File: config.mk
export PLATFORM = ihp-sg13g2
export DESIGN_NAME = demultiplexor_1x4_buffered
export DESIGN_NICKNAME = d
export VERILOG_FILES = /design/src/rtl/demultiplexor_1x4_buffered.sv
export SDC_FILE = /design/constraint.sdc
export NUM_CORES = 1
export LEC_CHECK = 0
export BUFFER_PORTS_ARGS = -buffer_cell sg13g2_buf_2
export CAP_MARGIN = 20
export CORE_ASPECT_RATIO = 0.7
export CORE_UTILIZATION = 45
export CTS_BUF_LIST = sg13g2_buf_2 sg13g2_buf_4 sg13g2_buf_8
export DETAILED_ROUTE_END_ITERATION = 10
export GPL_TIMING_DRIVEN = 0
export MAX_ROUTING_LAYER = Metal4
export PLACE_DENSITY = 0.76
export SLEW_MARGIN = 20
export SYNTH_ARGS = -nofsm -noshare
export SYNTH_HDL_FRONTEND = slang
export SYNTH_SLANG_ARGS = --single-unit
File: constraint.sdc
create_clock -name clk -period 5.75 [get_ports clk]
set_input_delay 1.725 -clock clk [delete_from_list [all_inputs] [get_ports clk]]
set_output_delay 1.725 -clock clk [all_outputs]
set_load 0.03 [all_outputs]
File: src/rtl/demultiplexor_1x4_buffered.sv
// 1-to-4 demultiplexor with a single-entry valid/ready slot per output channel
// and a saturating per-channel count of accepted words.
module demultiplexor_1x4_buffered #(
    parameter int unsigned BIT_WIDTH = 32
) (
    input  logic                 clk,
    input  logic                 reset,
    input  logic                 in_valid,
    output logic                 in_ready,
    input  logic [BIT_WIDTH-1:0] in_data,
    input  logic [1:0]           control,
    output logic                 out_valid0,
    output logic                 out_valid1,
    output logic                 out_valid2,
    output logic                 out_valid3,
    input  logic                 out_ready0,
    input  logic                 out_ready1,
    input  logic                 out_ready2,
    input  logic                 out_ready3,
    output logic [BIT_WIDTH-1:0] out0,
    output logic [BIT_WIDTH-1:0] out1,
    output logic [BIT_WIDTH-1:0] out2,
    output logic [BIT_WIDTH-1:0] out3,
    input  logic                 count_clear,
    output logic [7:0]           count0,
    output logic [7:0]           count1,
    output logic [7:0]           count2,
    output logic [7:0]           count3
);

    localparam int unsigned NUM_CH = 4;
    localparam int unsigned CNT_W  = 8;
    localparam logic [CNT_W-1:0] CNT_MAX = CNT_W'(255);

    logic [NUM_CH-1:0]    valid_q, valid_d;
    logic [BIT_WIDTH-1:0] data_q  [NUM_CH];
    logic [BIT_WIDTH-1:0] data_d  [NUM_CH];
    logic [CNT_W-1:0]     count_q [NUM_CH];
    logic [CNT_W-1:0]     count_d [NUM_CH];
    logic [NUM_CH-1:0]    ready_sel;
    logic                 accept;

    assign ready_sel = {out_ready3, out_ready2, out_ready1, out_ready0};

    // Slot is free for the addressed channel if empty or draining this edge.
    always_comb begin
        in_ready = !valid_q[control] || ready_sel[control];
        accept   = in_valid && in_ready;
        for (int i = 0; i < NUM_CH; i++) begin
            valid_d[i] = valid_q[i];
            data_d[i]  = data_q[i];
            count_d[i] = count_q[i];
            if (valid_q[i] && ready_sel[i]) begin
                valid_d[i] = 1'b0;
            end
            if (accept && (control == 2'(i))) begin
                valid_d[i] = 1'b1;
                data_d[i]  = in_data;
                if (count_q[i] != CNT_MAX) begin
                    count_d[i] = count_q[i] + CNT_W'(1);
                end
            end
            if (count_clear) begin
                count_d[i] = '0;
            end
        end
    end

    always_ff @(posedge clk or posedge reset) begin
        if (reset) begin
            valid_q <= '0;
            for (int i = 0; i < NUM_CH; i++) begin
                data_q[i]  <= '0;
                count_q[i] <= '0;
            end
        end else begin
            valid_q <= valid_d;
            for (int i = 0; i < NUM_CH; i++) begin
                data_q[i]  <= data_d[i];
                count_q[i] <= count_d[i];
            end
        end
    end

    assign out_valid0 = valid_q[0];
    assign out_valid1 = valid_q[1];
    assign out_valid2 = valid_q[2];
    assign out_valid3 = valid_q[3];
    assign out0       = data_q[0];
    assign out1       = data_q[1];
    assign out2       = data_q[2];
    assign out3       = data_q[3];
    assign count0     = count_q[0];
    assign count1     = count_q[1];
    assign count2     = count_q[2];
    assign count3     = count_q[3];

endmodule

## Word-level counts from Yosys, hierarchy flattened

Index checks and enable logic that the tools add are counted.

- Bits in registers: 164
- Latch bits: 0
- Bits in writable memories: 0
- Bits in read-only memories: 0
- Input bits: 42
- Word-level logic and storage cells: 76
- Memories: 0

- Add/subtract/negate cells: 4
- Multiply operators: 0
- Divide/modulo/power cells: 0
- Magnitude comparators: 1
- Equal/unequal tests: 7
- Shifts and indexed selects: 0
- Mux-type cells: 24
- Bitwise logic cells: 0
- Reductions and logical operators: 28

Operator list:

| kind | number |
|---|---|
| $mux 8 | 12 |
| $add 8x1->8 const B | 4 |
| $ne 8x8->1 const B | 4 |
| $reduce_bool 2->1 | 12 |
| $mux 1 | 10 |
| $logic_and 1x1->1 | 9 |
| $reduce_and 2->1 | 4 |
| $bmux 1 s2 | 2 |
| $eq 2x2->1 const B | 2 |
| $lt 2x3->1 const B | 1 |
| $eq 2x1->1 const B | 1 |
| $logic_not 2->1 | 1 |
| $logic_not 1->1 | 1 |
| $logic_or 1x1->1 | 1 |

## Depth between registers and ports, before layout

- Depth after elaboration: 8
- Depth in mapped cells: 6
- Depth with buffers taken out: 4

## Worst setup path before layout

OpenSTA, ideal clock, no wires.

- Path type: input to output
- Start: in out_ready2
- End: out in_ready
- Arrival: 2153 ps
- Setup slack: 1872 ps
- Cell stages on the path: 3
- Buffers on the path: 0
- Cell sequence: nor2b_1 > mux4_1 > inv_1

- Cells in the longest elaborated chain, start to end: 3

Ends and longest elaborated chain:

| item | line | source |
|---|---|---|
| from (decl) | 18 | `input logic out_ready2,` |
| $bmux 1 s2 | 47 | `in_ready = !valid_q[control] \|\| ready_sel[control];` |
| $mux 1 (implied by the code) | 47 |  |
| $logic_or 1x1->1 | 47 |  |
| to (decl) | 9 | `output logic in_ready,` |

Every way passes these cells. The select of a mux whose other input is x is not followed.

## Worst setup path after layout

- Start: in out_ready1
- End: out in_ready

- Cells in the longest elaborated chain, start to end: 3

Ends and longest elaborated chain:

| item | line | source |
|---|---|---|
| from (decl) | 17 | `input logic out_ready1,` |
| $bmux 1 s2 | 47 |  |
| $mux 1 (implied by the code) | 47 |  |
| $logic_or 1x1->1 | 47 |  |

Every way passes these cells. The select of a mux whose other input is x is not followed.

==> qor.csv <==
metric,value,unit
ctsHtreeMaxLevel,5,
fin_util,58.5,%
ant_nets,0,
worst_setup_hold_path_clk_slew,0.03,ns
syn-num-nets,520,
synth.avg_cell_area,25.9,µm²
root_buffer,buf_8,
hold_path_startpoint,valid_q[2]$_DFFE_PP0P_,
drive_gt1_share,35.3,%
failed_checks,fanout limit,
first_global_vias,5270,
hold_path_end,valid_q[2]$_DFFE_PP0P_,
dp.final_hpwl,21800,µm
whs_path_depth,2,
report.final.setup_viol,0,
cts_hold_buf,0,
total_clock_buffers_created_by_cts,49,
slowest_delay,0.24,ns
floorplan.core_area,26900,µm²
reg2reg_depth,7,
power_density,212,nW/µm²
chipWidth,233,µm
routed-via-count,4785,
die_height,174,µm
outcome,"complete, but fails checks",
finalCriticalPeriod,4.11,ns
tot_gr_track_use,12.6,%
num_tap_cells,0,
wirelength,28000,µm
crit_path_cell_trace,buf_2 > nor2b_1 > mux4_1 > inv_1 > buf_2,
routabilityCongestion,0.690,
clk_path_buf_depth,3,
r2r_setup_slack,4.17,ns
worst_ir_drop_vdd,2.04,mV
routedWlPerCell,35.8,µm
crit_path_max_fanout,6,
drv_slew,0,
max_cap_violations,0,
rsz0062_at_grt,no,
antenna_violations_before_repair,0,
leakage,830,nW
drc,0,
drv_fanout,1,
detail_route.vias_per_cell,6.13,
grt_first_pass_wirelength,42100,µm
drtIter0Drc,173,
clkLatencyLatePin,0.30,ns
layout_common_cells,"208 x buf_2, 164 x dfrbpq_1, 134 x mux2_1",
final_common_cell,buf_2,
postCtsResizedCells,0,
synthesis.instances,478,
setup.worst_path.end_class,primary output,
grt_overflow,0,
worstPathRequired,4.03,ns
diodes,0,
r2r-start,valid_q[1]$_DFFE_PP0P_,
boundary_pin_count,207,
hold_viol,0,
critPathKind,primary input to primary output,
die-area,40500,µm²
slew-limit-headroom,86.5,%
worst_ep_arrival_time,2.39,ns
tritoncts_num_sinks,164,
synth.yosys.seq_area_share,65.0,%
fmax,243,MHz
floorplan.initialDensity,46.0,%
drt_pass1_iterations,4,
cell_area_synth,12400,µm²
final.setup.tns,0,ns
crit_path_frequent_cell,buf_2,
layout.nets,821,
flip_flop_and_latch_count_after_synthesis,164,
post-cts-setup-buffers,0,
timing.critical_path.from_type,primary input,
syn2layout_area_growth,27.2,%
crit_path_top_delay_cell,mux4_1,
final.period_utilization,71.5,%
io_buffer_count,204,
worst_pin_slew,0.338,ns
min-delay-path-class,flop to flop,
yosys_warnings,1,
synth_cell_type_count,29,
cts_tree,built,
pin_count_of_the_biggest_net_entering_global_routing,17,
worst_clock_skew,0.00479,ns
std_cell_rows,36,
r2r_end,out1[22]$_DFFE_PP0P_,
-- worst max path at each step --
stage	to	startpoint	slack, ns
CTS	in_ready	out_ready1	1.65
finish	in_ready	out_ready1	1.64
detailed placement	in_ready	out_ready1	1.65
floorplan	count0[0]$_DFFE_PP0P_	reset	1.03
global route	in_ready	out_ready1	1.60
global placement	out3[5]$_DFFE_PP0P_	reset	0.17
-- Yosys cell counts --
cell	number	share of area [%]
dfrbpq_1	164	65
mux2_1	134	20
nor3_1	24	1.8
nor2_1	19	1.1
a21oi_1	15	1.1
nand2_1	14	0.82
nand2b_1	13	0.95
nor2b_1	13	0.95
and3_1	12	1.2
buf_8	12	2.3
inv_1	8	0.35
and4_1	6	0.70
nand3_1	6	0.44
buf_1	4	0.23
buf_2	4	0.29
nand4_1	4	0.35
and2_1	3	0.22
nor4_1	3	0.26
o21ai_1	3	0.22
or2_1	3	0.22
a221oi_1	2	0.23
nand3b_1	2	0.21
nor2_2	2	0.18
nor4_2	2	0.35
or4_1	2	0.23
buf_4	1	0.12
mux4_1	1	0.31
nor2b_2	1	0.10
nor3_2	1	0.13
-- routing by layer --
layer	track usage (%)	wire, µm	up-vias
Metal5	-	0	-
Metal4	0	212	0
Metal3	15.7	13400	42
Metal2	21.1	14400	2291
Metal1	-	-	2452
-- cell families (layout without fill, tap and decap cells) --
logic type / Yosys count / in the layout / share of synthesized area (%)
flops: 164 / 164 / 65.0
simple gates: 130 / 130 / 10.2
compound gates: 20 / 20 / 1.55
buf+inv: 29 / 332 / 3.29
mux: 135 / 135 / 20.0
-- flip-flops by register name, indices dropped and copies added (netlist names) --
signal / count
out3: 32
out2: 32
count3: 8
count2: 8
out1: 32
count1: 8
count0: 8
out0: 32
valid_q: 4
-- where the power goes --
part	total, mW	switching, mW	internal (mW)
Sequential	1.84	0.0694	1.77
Clock	0.962	0.336	0.625
Combinational	0.524	0.311	0.213
Total	3.33	0.717	2.61
-- through the flow --
| step | cell area [µm²] | total power [mW] | instances | worst slack (ns) | hold WS (ns) |
|---|---|---|---|---|---|
| after floorplan | 12400 | 2.16 | 478 | 1.03 | 0.368 |
| after global placement | 14200 | 2.37 | 682 | 0.172 | 0.299 |
| after detailed placement | 14600 | 2.38 | 728 | 1.65 | 0.303 |
| after CTS | 15700 | 3.34 | 781 | 1.65 | 0.310 |
| after global routing | 15700 | 3.43 | 781 | 1.60 | 0.326 |
| final | 15700 | 3.33 | 781 | 1.64 | 0.308 |
-- worst max-delay path, delay by kind of cell --
kind | cells | cell delay [ns]
and+or+nand+nor | 1 | 0.23
muxes | 1 | 0.24
buffers and inverters | 3 | 0.20
-- layout make-up --
class | instances | area (µm²)
sequential | 164 | 8030
inverter | 8 | 43.5
multi-input combinational | 285 | 3930
buffer | 21 | 363
clock inverter | 4 | 21.8
clock buffer | 49 | 1160
fill | 1303 | 11200
timing repair buffer | 250 | 2180
Note: power is estimated with default switching activity, not from simulation.
